`src/rtl/wide_add_sequencer_if.sv`:
```
// Request/result bus for wide_add_sequencer: requester-side valid/ready with
// operands, and consumer-side valid/ready with the W-bit result and flags.
interface wide_add_sequencer_if #(
   parameter int WORDS = 4
);
   localparam int W = 16 * WORDS;

   logic         in_valid;
   logic         in_ready;
   logic         in_sub;
   logic [W-1:0] in_a;
   logic [W-1:0] in_b;
   logic         out_valid;
   logic         out_ready;
   logic [W-1:0] out_sum;
   logic         out_cout;
   logic         out_ovf;
   logic         busy;

   modport master (
      output in_valid, in_sub, in_a, in_b, out_ready,
      input  in_ready, out_valid, out_sum, out_cout, out_ovf, busy
   );

   modport slave (
      input  in_valid, in_sub, in_a, in_b, out_ready,
      output in_ready, out_valid, out_sum, out_cout, out_ovf, busy
   );
endinterface

```
`src/rtl/wide_add_sequencer.sv`:
```
// Wide adder/subtractor that walks one 16-bit carry-select slice across WORDS
// operand words, LSW first, chaining the carry through a register.
module wide_add_sequencer #(
   parameter int WORDS = 4
) (
   input  logic                 Clk,
   input  logic                 Reset_n,
   wide_add_sequencer_if.slave  bus
);
   localparam int W     = 16 * WORDS;
   localparam int IDX_W = $clog2(WORDS);

   typedef enum logic [1:0] {IDLE, RUN, DONE} state_t;

   state_t             state;
   state_t             nextState;
   logic [W-1:0]       aReg;
   logic [W-1:0]       bReg;
   logic [W-1:0]       sumReg;
   logic               carryReg;
   logic               coutReg;
   logic               ovfReg;
   logic [IDX_W-1:0]   wordIdx;
   logic               lastWord;
   logic               accept;

   logic [15:0]        sliceA;
   logic [15:0]        sliceB;
   logic [15:0]        sliceS;
   logic               sliceCout;
   logic [8:0]         loSum;
   logic [8:0]         hiSum0;
   logic [8:0]         hiSum1;

   assign lastWord = (wordIdx == IDX_W'(WORDS - 1));
   assign accept   = (state == IDLE) && bus.in_valid;
   assign sliceA   = aReg[{wordIdx, 4'b0000} +: 16];
   assign sliceB   = bReg[{wordIdx, 4'b0000} +: 16];

   // The only arithmetic in the block: a 16-bit carry-select slice whose upper
   // byte is precomputed for both possible carries out of the lower byte.
   always_comb begin
      loSum     = {1'b0, sliceA[7:0]} + {1'b0, sliceB[7:0]} + {8'd0, carryReg};
      hiSum0    = {1'b0, sliceA[15:8]} + {1'b0, sliceB[15:8]};
      hiSum1    = {1'b0, sliceA[15:8]} + {1'b0, sliceB[15:8]} + 9'd1;
      sliceS    = {(loSum[8] ? hiSum1[7:0] : hiSum0[7:0]), loSum[7:0]};
      sliceCout = loSum[8] ? hiSum1[8] : hiSum0[8];
   end

   // NOTE: sequential state uses <= so every register samples pre-edge values;
   // blocking = here would let later statements see already-updated state.
   always_ff @(posedge Clk) begin
      if (!Reset_n) state <= IDLE;
      else          state <= nextState;
   end

   // NOTE: every output of this block gets a default first, so no path leaves
   // a signal unassigned and no latch is inferred.
   always_comb begin
      nextState     = state;
      bus.in_ready  = 1'b0;
      bus.out_valid = 1'b0;
      bus.busy      = 1'b0;
      unique case (state)
         IDLE: begin
            bus.in_ready = 1'b1;
            if (bus.in_valid) nextState = RUN;
         end
         RUN: begin
            bus.busy = 1'b1;
            if (lastWord) nextState = DONE;
         end
         DONE: begin
            bus.out_valid = 1'b1;
            bus.busy      = 1'b1;
            if (bus.out_ready) nextState = IDLE;
         end
         default: nextState = IDLE;
      endcase
   end

   // NOTE: operand registers carry no reset; they are always loaded on
   // acceptance before being read, so resetting them would only add logic.
   always_ff @(posedge Clk) begin
      if (accept) begin
         aReg <= bus.in_a;
         bReg <= bus.in_b ^ {W{bus.in_sub}};
      end
   end

   always_ff @(posedge Clk) begin
      if (!Reset_n) begin
         wordIdx  <= '0;
         carryReg <= 1'b0;
         sumReg   <= '0;
         coutReg  <= 1'b0;
         ovfReg   <= 1'b0;
      end else if (accept) begin
         // Subtract enters as A + ~B with the +1 supplied as the first carry.
         wordIdx  <= '0;
         carryReg <= bus.in_sub;
         sumReg   <= '0;
         coutReg  <= 1'b0;
         ovfReg   <= 1'b0;
      end else if (state == RUN) begin
         sumReg[{wordIdx, 4'b0000} +: 16] <= sliceS;
         carryReg <= sliceCout;
         if (lastWord) begin
            coutReg <= sliceCout;
            ovfReg  <= (aReg[W-1] == bReg[W-1]) & (sliceS[15] != aReg[W-1]);
         end else begin
            wordIdx <= wordIdx + IDX_W'(1);
         end
      end
   end

   assign bus.out_sum  = sumReg;
   assign bus.out_cout = coutReg;
   assign bus.out_ovf  = ovfReg;
endmodule

```
`src/flat_wrapper.sv`:
```
// flat-port wrapper written by rule: the top's interface ports become plain ports
module wide_add_sequencer_flat 
#(
   parameter int WORDS = 4
)
  (Clk, Reset_n, bus_in_valid, bus_in_sub, bus_in_a, bus_in_b, bus_out_ready, bus_in_ready, bus_out_valid, bus_out_sum, bus_out_cout, bus_out_ovf, bus_busy);
  wide_add_sequencer_if #(.WORDS(WORDS)) bus_i ();
  input  logic Clk;
  input  logic Reset_n;
  input wire logic [$bits(bus_i.in_valid)-1:0] bus_in_valid;
  input wire logic [$bits(bus_i.in_sub)-1:0] bus_in_sub;
  input wire logic [$bits(bus_i.in_a)-1:0] bus_in_a;
  input wire logic [$bits(bus_i.in_b)-1:0] bus_in_b;
  input wire logic [$bits(bus_i.out_ready)-1:0] bus_out_ready;
  output wire logic [$bits(bus_i.in_ready)-1:0] bus_in_ready;
  output wire logic [$bits(bus_i.out_valid)-1:0] bus_out_valid;
  output wire logic [$bits(bus_i.out_sum)-1:0] bus_out_sum;
  output wire logic [$bits(bus_i.out_cout)-1:0] bus_out_cout;
  output wire logic [$bits(bus_i.out_ovf)-1:0] bus_out_ovf;
  output wire logic [$bits(bus_i.busy)-1:0] bus_busy;
  assign bus_i.in_valid = bus_in_valid;
  assign bus_i.in_sub = bus_in_sub;
  assign bus_i.in_a = bus_in_a;
  assign bus_i.in_b = bus_in_b;
  assign bus_i.out_ready = bus_out_ready;
  assign bus_in_ready = bus_i.in_ready;
  assign bus_out_valid = bus_i.out_valid;
  assign bus_out_sum = bus_i.out_sum;
  assign bus_out_cout = bus_i.out_cout;
  assign bus_out_ovf = bus_i.out_ovf;
  assign bus_busy = bus_i.busy;
  wide_add_sequencer #(.WORDS(WORDS)) u_core (.Clk(Clk), .Reset_n(Reset_n), .bus(bus_i));
endmodule
```
`config.mk`:
```
export PLATFORM = ihp-sg13g2
export DESIGN_NAME = wide_add_sequencer_flat
export DESIGN_NICKNAME = d
export VERILOG_FILES = /design/src/rtl/wide_add_sequencer_if.sv /design/src/rtl/wide_add_sequencer.sv /design/src/flat_wrapper.sv
export SDC_FILE = /design/constraint.sdc
export NUM_CORES = 1
export LEC_CHECK = 0
export ABC_AREA = 1
export BUFFER_PORTS_ARGS = -buffer_cell sg13g2_buf_4
export CAP_MARGIN = 10
export CORE_UTILIZATION = 30
export CTS_BUF_LIST = sg13g2_buf_16
export DETAILED_ROUTE_END_ITERATION = 10
export PLACE_DENSITY = 0.47
export SYNTH_ARGS = -nofsm -noshare
export SYNTH_HDL_FRONTEND = slang
export SYNTH_SLANG_ARGS = --single-unit
export TNS_END_PERCENT = 50
```
`constraint.sdc`:
```
create_clock -name Clk -period 4.6 [get_ports Clk]
set_clock_uncertainty 0.2 [all_clocks]
set_input_delay 0.46 -clock Clk [delete_from_list [all_inputs] [get_ports Clk]]
set_output_delay 0.46 -clock Clk [all_outputs]
set_load 0.05 [all_outputs]
```
==> results of run 1 <==
## critical path, cell delays in order, from the launching register on
cell and delay, ns:
dfrbpq_1 0.21, buf_1 0.20, inv_4 0.06, nor2_2 0.21
buf_1 0.22, a22oi_1 0.12, nand2_1 0.08, xor2_1 0.19
nand2_2 0.08, nand2_2 0.05, nand2_2 0.05, nand2_2 0.06
nand2_2 0.05, nand2_2 0.05, nand2_2 0.05, nand2_2 0.04
nand2_2 0.05, nand2_2 0.05, nand2_2 0.05, nand2_2 0.05
nand4_1 0.22, nor3_2 0.23, nand4_1 0.24, nand3_1 0.09
nor2b_2 0.12, nor2b_2 0.03
## state kept, by name, indices dropped and copies added (netlist names)
name and cells:
u_core.aReg 64, u_core.bReg 64, u_core.bus.out_sum 64, u_core.state 2, u_core.wordIdx 2, u_core.bus.out_cout 1, u_core.bus.out_ovf 1, u_core.carryReg 1
## routing by layer
layer / up-vias / global-route usage, % / routed length, um
Metal1: 4090 / - / -
Metal2: 3258 / 15.50 / 19660
Metal3: 62 / 12.66 / 20090
Metal4: 2 / 0.07369 / 525
Metal5: - / 0 / 3
## where the power goes
part / switching [uW] / internal [uW] / total [uW]
Clock: 633 / 1550 / 2180
Sequential: 86.3 / 2570 / 2660
Combinational: 422 / 292 / 715
Total: 1140 / 4410 / 5560
## stage by stage
step                cell area [um^2]  power (uW)  worst slack [ns]  cells
floorplan                      18650        3119             2.189   1127
global placement               21650        3412             1.599   1350
detailed placement             21650        3413             1.434   1350
CTS                            23910        5611             1.408   1406
global route                   23910        5774             1.123   1406
finish                         23910        5558             1.444   1406
## synthesized netlist by cell type
master    number
buf_1         54
buf_8          3
nor2_2         4
nor2b_2        2
mux2_1        61
nand2b_1       5
tiehi          1
a221oi_1       2
inv_4          1
nor3_1         1
buf_4          3
a21o_1         3
nor2_1        22
nand3_1        9
xor2_1        17
nand2_1      144
buf_2          5
a21oi_1       76
nand4_1        8
nor3_2         1
nand2_2       17
inv_2          2
a21oi_2        3
inv_1         21
o21ai_1      136
dfrbpq_1     199
xnor2_1       80
and2_1         2
nor2b_1        5
a22oi_1       42
## cell type report
class | count | area share [%]
clock buffers | 49 | 9.295
repair buffers | 288 | 14.85
clock inverters | 7 | 0.1593
tie cells | 199 | 6.040
multi-input cells | 640 | 28.30
inverters | 24 | 0.5843
flip-flops and latches | 199 | 40.77
## path summary, 6_finish.rpt
check / from / end / slack (ns) / cells past startpoint
setup / recovery: u_core.wordIdx[1] / u_core.bus.out_ovf / 1.44 / 25
hold / removal: u_core.bReg[17] / u_core.bReg[17] / 0.09 / 2
hold reg to reg: u_core.bReg[17] / u_core.bReg[17] / 0.09 / 2
setup reg to reg: u_core.wordIdx[1] / u_core.bus.out_ovf / 1.44 / 25
## cell families after synthesis
kind of cell,after synthesis
compound gates,262
simple gates,220
flops,199
xor+xnor,97
buf+inv,89
mux,61
other cells,1
==> results.ini, run 1 <==
[route]
drtIter0Drc = 242
dr.pass1.iters = 4
vias = 7412
ant_nets = 0
drc_errors = 0
avgRoutedWirePerCell_um = 28.65
wirelength_mm = 40.28
viasPerCell = 5.272

[run_status]
violations = fanout limit
status = finished with violations

[floorplanning]
die-area_um2 = 75380
core_area_um2 = 56930
io_pins = 202
rows = 63
nWellTaps = 0
die_h_um = 274.6
die_w_um = 274.6
start_util_pct = 30.24

[clocking]
clk_pin_slew_ns = 0.02
cts_root_buffer = buf_16
cts_resized = 0
insertion_delay_ns = 0.29
cts.sink_count = 199
ctsHoldBuffers = 0
cts_setup_buffers = 0
cts_tree = built
clock_path_buffers = 3
cts_max_level = 5
numCtsBuffers = 49

[worst_setup_path]
worstPathMaxFanout = 8
arrival_ns = 3.13
worstSetupPathType = register to register
cp-start-kind = register
worst_ep_required_time_ns = 4.57
cp-end-kind = register

[sta]
final.min_clock_period_ns = 3.156
fmax_mhz = 316.9
max-slew-margin-rel_pct = 84.23
tns_ns = 0
rsz0062_at_grt = no
setup_violations = 0
drv_fanout = 1
holdWs_ns = 0.08744
tightestPinTransition_ns = 0.3954
hold_viol = 0
drv_slew = 0
fin_crit_sh_pct = 68.61

[flow_run]
maxCapViolCount = 0

[cells_and_area]
layout_commonest_cell = buf_4
antenna_cells = 0
multiInputGateArea_um2 = 6768
fin_nets = 1534
final_layout_size_suffix_gt1_share_pct = 19.99
register_area_um2 = 9749
finish.utilization_pct = 42.01
fillers = 3495
layout_common_cells = 201 x buf_4, 199 x dfrbpq_1, 199 x tiehi, 144 x nand2_1, 136 x o21ai_1
syn2layout_area_growth_pct = 38.90

[pwr]
power.density_nw_per_um2 = 232.5
p_leak_uw = 2.229
ir_drop_mv = 5.477

[logic_synthesis]
ys_top_cells_by_area = dfrbpq_1 57%, o21ai_1 7.2%, xnor2_1 6.7%
synth-simple-area-share_pct = 10.23
synth_area_um2 = 17220
synthDistinctLibCells = 30
yosysSeqAreaShare_pct = 56.63
synth_xor_area_share_pct = 8.180
yosys.area.top_type = dfrbpq_1
muxShareOfSynthArea_pct = 6.430
synth_comb_area_leader = compound AO/OA/AOI/OAI gates
yosysTopAreaCellShare_pct = 56.63
synth_compound_area_share_pct = 14.46
synth_cells = 929
synth_seq_cells = 199
syn_area_per_cell_um2 = 18.53
ys.warnings.count = 1

[placed_design]
routabilityCongestion = 0.5303
io_buffers = 201
place_hpwl_mm = 33.05

[grt]
grt_max_degree = 17
grt_util_all_layers_pct = 7.001
grt_pass1_wl_mm = 59.33
grt_pass1_vias = 8130
antenna_found_initial = 0
grt-ovfl-total = 0

[hold_path]
hp-class = register to register

Note: power is estimated with default switching activity, not from simulation.
==> run 2: changes to the inputs <==
--- a/config.mk
+++ b/config.mk
@@ -11,7 +11,7 @@
 export CORE_UTILIZATION = 30
 export CTS_BUF_LIST = sg13g2_buf_16
 export DETAILED_ROUTE_END_ITERATION = 10
-export PLACE_DENSITY = 0.47
+export PLACE_DENSITY = 0.49
 export SYNTH_ARGS = -nofsm -noshare
 export SYNTH_HDL_FRONTEND = slang
 export SYNTH_SLANG_ARGS = --single-unit
==> constraint.sdc (replaced) <==
create_clock -name Clk -period 2.53 [get_ports Clk]
set_clock_uncertainty 0.2 [all_clocks]
set_input_delay 0.253 -clock Clk [delete_from_list [all_inputs] [get_ports Clk]]
set_output_delay 0.253 -clock Clk [all_outputs]
set_load 0.05 [all_outputs]
==> results.ini, run 2 (same netlist as run 1, synthesis figures left out) <==
[worst_setup_path]
critPathBufInv = 2  ; was 3
worstSetupPathType = register to register  ; unchanged
max_stage_delay_ns = 0.23  ; was 0.24 ns
reg2reg_setup_slack_ns = -0.02  ; was 1.44 ns
arrival_ns = 2.51  ; was 3.13 ns
cp_top_family = simple AND/OR/NAND/NOR gates  ; unchanged
reg2reg_depth = 26  ; was 25
startpoint = u_core.wordIdx[0]  ; was u_core.wordIdx[1]
r2r-end = u_core.bus.out_sum[15]  ; was u_core.bus.out_ovf
worstPathMaxFanout = 5  ; was 8
cp-end-kind = register  ; unchanged
cp_slowest_cell = dfrbpq_2  ; was nand4_1
cp_common_cell = nand2_2  ; unchanged
cp-start-kind = register  ; unchanged
crit_cells = 26  ; was 25
reg2reg_from = u_core.wordIdx[0]  ; was u_core.wordIdx[1]
worst_ep_required_time_ns = 2.50  ; was 4.57 ns
crit_path_end = u_core.bus.out_sum[15]  ; was u_core.bus.out_ovf

[grt]
grt_util_all_layers_pct = 7.326  ; was 7.001%
grt_pass1_vias = 8931  ; was 8130
grt_max_degree = 17  ; unchanged
grt-ovfl-total = 0  ; unchanged
antenna_found_initial = 0  ; unchanged
grt_pass1_wl_mm = 63.23  ; was 59.33 mm

[sta]
setup_violations = 5  ; was 0
tns_ns = -0.05346  ; was 0 ns
holdWs_ns = 0.02756  ; was 0.08744 ns
fin_ws_ns = -0.01614  ; was 1.444 ns
tightestPinTransition_ns = 0.4847  ; was 0.3954 ns
drv_fanout = 1  ; unchanged
drv_slew = 0  ; unchanged
hold_viol = 0  ; unchanged
max-slew-margin-rel_pct = 80.67  ; was 84.23%
fin_crit_sh_pct = 100.6  ; was 68.61%
fmax_mhz = 392.8  ; was 316.9 MHz
final.min_clock_period_ns = 2.546  ; was 3.156 ns
rsz0062_at_grt = yes  ; was no

[route]
wirelength_mm = 41.99  ; was 40.28 mm
dr.pass1.iters = 4  ; unchanged
viasPerCell = 5.032  ; was 5.272
metal3_length_mm = 20.91  ; was 20.09 mm
ant_nets = 0  ; unchanged
drtIter0Drc = 286  ; was 242
dr_wl_metal4_um = 306  ; was 525 um
drc_errors = 0  ; unchanged
vias = 8086  ; was 7412
wl_metal2_mm = 20.77  ; was 19.66 mm
avgRoutedWirePerCell_um = 26.13  ; was 28.65 um

[pwr]
ir_drop_mv = 6.466  ; was 5.477 mV
power.density_nw_per_um2 = 385.5  ; was 232.5 nW/um^2
power_uw = 10370  ; was 5558 uW
intPower_uw = 8236  ; was 4415 uW
p_switching_uw = 2134  ; was 1141 uW
p_leak_uw = 2.105  ; was 2.229 uW
p_comb_share_pct = 15.2  ; was 12.9%
seq_power_share_pct = 46.5  ; was 47.9%
clockPowerShare_pct = 38.3  ; was 39.3%
p_sw_share_pct = 20.58  ; was 20.53%

[clocking]
clk_pin_slew_ns = 0.02  ; about the same
clock_path_buffers = 3  ; unchanged
cts.sink_count = 199  ; unchanged
cts_max_level = 5  ; unchanged
numCtsBuffers = 49  ; unchanged
cts_root_buffer = buf_16  ; unchanged
insertion_delay_ns = 0.29  ; about the same
cts_tree = built  ; unchanged

[floorplanning]
core_area_um2 = 56930  ; unchanged
die-area_um2 = 75380  ; unchanged
io_pins = 202  ; unchanged
start_util_pct = 30.24  ; unchanged
nWellTaps = 0  ; unchanged
die_w_um = 274.6  ; unchanged
die_h_um = 274.6  ; unchanged
rows = 63  ; unchanged

[placed_design]
pre_cts_ws_ns = -0.1613  ; was 1.434 ns
io_buffers = 201  ; unchanged
routabilityCongestion = 0.5395  ; was 0.5303
place_hpwl_mm = 32.86  ; was 33.05 mm

[cells_and_area]
fin_nets = 1735  ; was 1534
layout_common_cells = 203 x buf_4, 199 x tiehi, 197 x dfrbpq_1, 136 x o21ai_1, 131 x nand2_1  ; was 201 x buf_4, 199 x dfrbpq_1, 199 x tiehi, 144 x nand2_1, 136 x o21ai_1
syn2layout_area_growth_pct = 56.28  ; was 38.90%
antenna_cells = 0  ; unchanged
final_layout_size_suffix_gt1_share_pct = 20.97  ; was 19.99%
layout_commonest_cell = buf_4  ; unchanged
finish.utilization_pct = 47.26  ; was 42.01%

[run_status]
status = finished with violations  ; unchanged
violations = fanout limit, setup timing  ; was fanout limit

[hold_path]
hold_path_startpoint = bus_in_b[57]  ; was u_core.bReg[17]
hp-class = primary input to register  ; was register to register

[flow_run]
maxCapViolCount = 0  ; unchanged

## run 2: worst min-delay path by stage
stage	end	slack [ns]	cells after the start
5_1_grt	u_core.bReg[57]	0.002	3
2_1_floorplan	u_core.bReg[17]	0.07	2
3_5_place_dp	u_core.bReg[55]	0.08	2
4_1_cts	u_core.bReg[57]	0.0006	3
6_report	u_core.bReg[57]	0.03	3
3_3_place_gp	u_core.bReg[11]	0.08	2
## run 2: power groups by stage
stage / Combinational (uW) / Sequential, uW / Clock (uW)
floorplan: 839 / 4830 / 0
global placement: 1400 / 4870 / 0
detailed placement: 1410 / 4860 / 0
CTS: 1570 / 4830 / 4020
global route: 1770 / 4860 / 4150
finish: 1570 / 4830 / 3970
## run 2: metal layers
metal / part of all wire (%) / GRT usage [%]
Metal5: 0 / 0
Metal2: 49 / 16.18
Metal3: 50 / 13.23
Metal4: 0.73 / 0.1360
## run 2: cell type report
type                    count  area, um^2
flip-flops and latches    199        9752
fillers                  3296       30020
repair buffers            489        6432
tie cells                 199        1444
clock buffers              49        2223
multi-input cells         640        6875
clock inverters             7       38.10
inverters                  24       139.7
## run 2: through the flow
step                std cells  area, um^2
CTS                      1596       26670
detailed placement       1401       22140
global placement         1401       22140
global route             1607       26900
finish                   1607       26900
floorplan                1127       18650
## run 2: worst register-to-register path: stages (launching register included)
cell      delay (ns)
dfrbpq_2        0.23
buf_8           0.10
buf_2           0.09
nand3_1         0.09
nand2_1         0.05
nor2_1          0.07
nor2_2          0.08
a21oi_2         0.04
o21ai_1         0.14
nand2_2         0.07
nand2_2         0.04
nand2_2         0.04
nand2_2         0.05
nand2_2         0.05
nand2_2         0.05
nand2_2         0.05
nand2_2         0.04
nand2_2         0.05
nand2_2         0.04
nand2_2         0.05
nand2_2         0.04
nand4_1         0.13
nor3_2          0.19
nand3_1         0.19
nand2_2         0.08
nand2_2         0.12
a21oi_2         0.09
## run 2: what timing repair did
item	in CTS	in global routing
cloned	0	0
pin swaps	11	20
setup buffers	10	12
setup endpoints to repair	19	21
endpoints found under the hold margin	128	0
gates resized for setup	25	21
hold buffers	129	0
==> run 3: changes to the inputs <==
--- a/config.mk
+++ b/config.mk
@@ -8,6 +8,7 @@
 export ABC_AREA = 1
 export BUFFER_PORTS_ARGS = -buffer_cell sg13g2_buf_4
 export CAP_MARGIN = 10
+export CORE_MARGIN = 20
 export CORE_UTILIZATION = 30
 export CTS_BUF_LIST = sg13g2_buf_16
 export DETAILED_ROUTE_END_ITERATION = 10
==> results.ini, run 3 (same netlist as run 1, synthesis figures left out) <==
[sta]
tightestPinTransition_ns = 0.4325  ; was 0.4847 ns
fmax_mhz = 393.1  ; was 392.8 MHz
rsz0062_at_grt = yes  ; unchanged
fin_ws_ns = -0.01360  ; was -0.01614 ns
drv_slew = 0  ; unchanged
final.min_clock_period_ns = 2.544  ; was 2.546 ns
hold_viol = 0  ; unchanged
fin_crit_sh_pct = 100.5  ; was 100.6%
holdWs_ns = 0.01381  ; was 0.02756 ns
max-slew-margin-rel_pct = 82.75  ; was 80.67%
drv_fanout = 1  ; unchanged
setup_violations = 5  ; unchanged

[worst_setup_path]
worstPathMaxFanout = 6  ; was 5
cp_slowest_cell = dfrbpq_2  ; unchanged
cp-start-kind = register  ; unchanged
cp_common_cell = nand2_2  ; unchanged
max_stage_delay_ns = 0.24  ; was 0.23 ns
reg2reg_depth = 27  ; was 26
reg2reg_from = u_core.wordIdx[1]  ; was u_core.wordIdx[0]
reg2reg_setup_slack_ns = -0.01  ; was -0.02 ns
worst_ep_required_time_ns = 2.50  ; about the same
cp_top_family = simple AND/OR/NAND/NOR gates  ; unchanged
critPathBufInv = 3  ; was 2
worstSetupPathType = register to register  ; unchanged
arrival_ns = 2.51  ; about the same
cp-end-kind = register  ; unchanged
crit_cells = 27  ; was 26
r2r-end = u_core.bus.out_sum[63]  ; was u_core.bus.out_sum[15]

[pwr]
p_leak_uw = 2.042  ; was 2.105 uW
power.density_nw_per_um2 = 385.7  ; was 385.5 nW/um^2
ir_drop_mv = 6.765  ; was 6.466 mV

[route]
drc_errors = 0  ; unchanged
avgRoutedWirePerCell_um = 26.29  ; was 26.13 um
ant_nets = 0  ; unchanged
dr_wl_metal4_um = 168  ; was 306 um
topRoutingLayerUsed = Metal4  ; unchanged
drtIter0Drc = 237  ; was 286
viasPerCell = 4.996  ; was 5.032
metal3_length_mm = 21.58  ; was 20.91 mm
wl_metal2_mm = 21.26  ; was 20.77 mm
wirelength_mm = 43.01  ; was 41.99 mm
dr.pass1.iters = 4  ; unchanged
vias = 8174  ; was 8086

[run_status]
violations = fanout limit, setup timing  ; unchanged
status = finished with violations  ; unchanged

[floorplanning]
rows = 62  ; was 63
die_h_um = 279.6  ; was 274.6 um
die-area_um2 = 78150  ; was 75380 um^2
die_w_um = 279.6  ; was 274.6 um
nWellTaps = 0  ; unchanged
start_util_pct = 30.73  ; was 30.24%
io_pins = 202  ; unchanged
core_area_um2 = 56020  ; was 56930 um^2

[clocking]
cts.sink_count = 199  ; unchanged
cts_root_buffer = buf_16  ; unchanged
insertion_delay_ns = 0.29  ; about the same
clock_path_buffers = 3  ; unchanged
cts_tree = built  ; unchanged
cts_max_level = 5  ; unchanged
numCtsBuffers = 49  ; unchanged
clk_pin_slew_ns = 0.02  ; about the same

[grt]
grt-ovfl-total = 0  ; unchanged
grt_pass1_vias = 9191  ; was 8931
antenna_found_initial = 0  ; unchanged
grt_max_degree = 17  ; unchanged
grt_util_all_layers_pct = 7.306  ; was 7.326%
grt_pass1_wl_mm = 64.93  ; was 63.23 mm

[cells_and_area]
final_layout_size_suffix_gt1_share_pct = 20.42  ; was 20.97%
antenna_cells = 0  ; unchanged
fillers = 3194  ; was 3296
fin_nets = 1764  ; was 1735
finish.utilization_pct = 48.37  ; was 47.26%
layout_commonest_cell = buf_4  ; unchanged
layout_common_cells = 205 x buf_4, 199 x tiehi, 197 x dfrbpq_1, 160 x buf_1, 138 x nand2_1  ; was 203 x buf_4, 199 x tiehi, 197 x dfrbpq_1, 136 x o21ai_1, 131 x nand2_1
syn2layout_area_growth_pct = 57.42  ; was 56.28%

[placed_design]
io_buffers = 201  ; unchanged
pre_cts_ws_ns = -0.1231  ; was -0.1613 ns
place_hpwl_mm = 33.73  ; was 32.86 mm
routabilityCongestion = 0.5285  ; was 0.5395

[hold_path]
hp-class = primary input to register  ; unchanged
hold_path_startpoint = bus_in_b[27]  ; was bus_in_b[57]
min_path_cells = 3  ; unchanged
holdPathEnd = u_core.bReg[27]  ; was u_core.bReg[57]

[flow_run]
maxCapViolCount = 0  ; unchanged

[run 3: cell type report]
class                           instances  area, um^2  area share, %
Inverter                               24       143.3         0.5289
Clock inverter                          7       38.10         0.1406
Multi-Input combinational cell        640        6864          25.33
Sequential cell                       199        9752          35.99
Clock buffer                           49        2223          8.202
Tie cell                              199        1444          5.329
Timing Repair Buffer                  518        6635          24.48
[run 3: worst min-delay path: stages]
cell	delay [ns]
buf_4	0.06
xnor2_1	0.10
o21ai_1	0.05
[run 3: how the worst max path moves through the flow]
stage | startpoint | end | slack, ns
3_3_place_gp | u_core.wordIdx[0] | u_core.bus.out_sum[15] | -0.08
5_1_grt | u_core.wordIdx[1] | u_core.bus.out_sum[47] | -0.28
6_report | u_core.wordIdx[1] | u_core.bus.out_sum[63] | -0.01
4_1_cts | u_core.wordIdx[1] | u_core.bus.out_ovf | -0.03
3_5_place_dp | u_core.wordIdx[0] | u_core.bus.out_ovf | -0.12
2_1_floorplan | u_core.wordIdx[0] | u_core.bus.out_ovf | 0.12
[run 3: per-layer routing]
metal   global-route usage, %  up-vias
Metal5                      0        -
Metal4                      0        0
Metal3                  13.24       33
Metal2                  16.22     3604
Metal1                      -     4537
[run 3: report_power, final]
group | switching (uW) | total [uW] | internal, uW
sequential | 144 | 4830 | 4680
combinational | 864 | 1670 | 803
clock | 1140 | 3960 | 2810
total | 2150 | 10500 | 8300
[run 3: through the flow]
step / instances / setup TNS, ns / area, um^2 / total power (uW)
final: 1636 / -0.03803 / 27100 / 10450
after CTS: 1632 / -0.06851 / 26940 / 10470
after global routing: 1636 / -5.486 / 27100 / 10870
after global placement: 1410 / -0.5358 / 22250 / 6277
after floorplan: 1127 / 0 / 18650 / 5671
after detailed placement: 1410 / -1.306 / 22250 / 6285
[run 3: timing repair]
item	CTS	global route
gates resized for setup	12	21
hold buffers	125	0
setup buffers	41	7
endpoints found under the setup margin	19	37
endpoints found under the hold margin	125	0
pin swaps	15	19
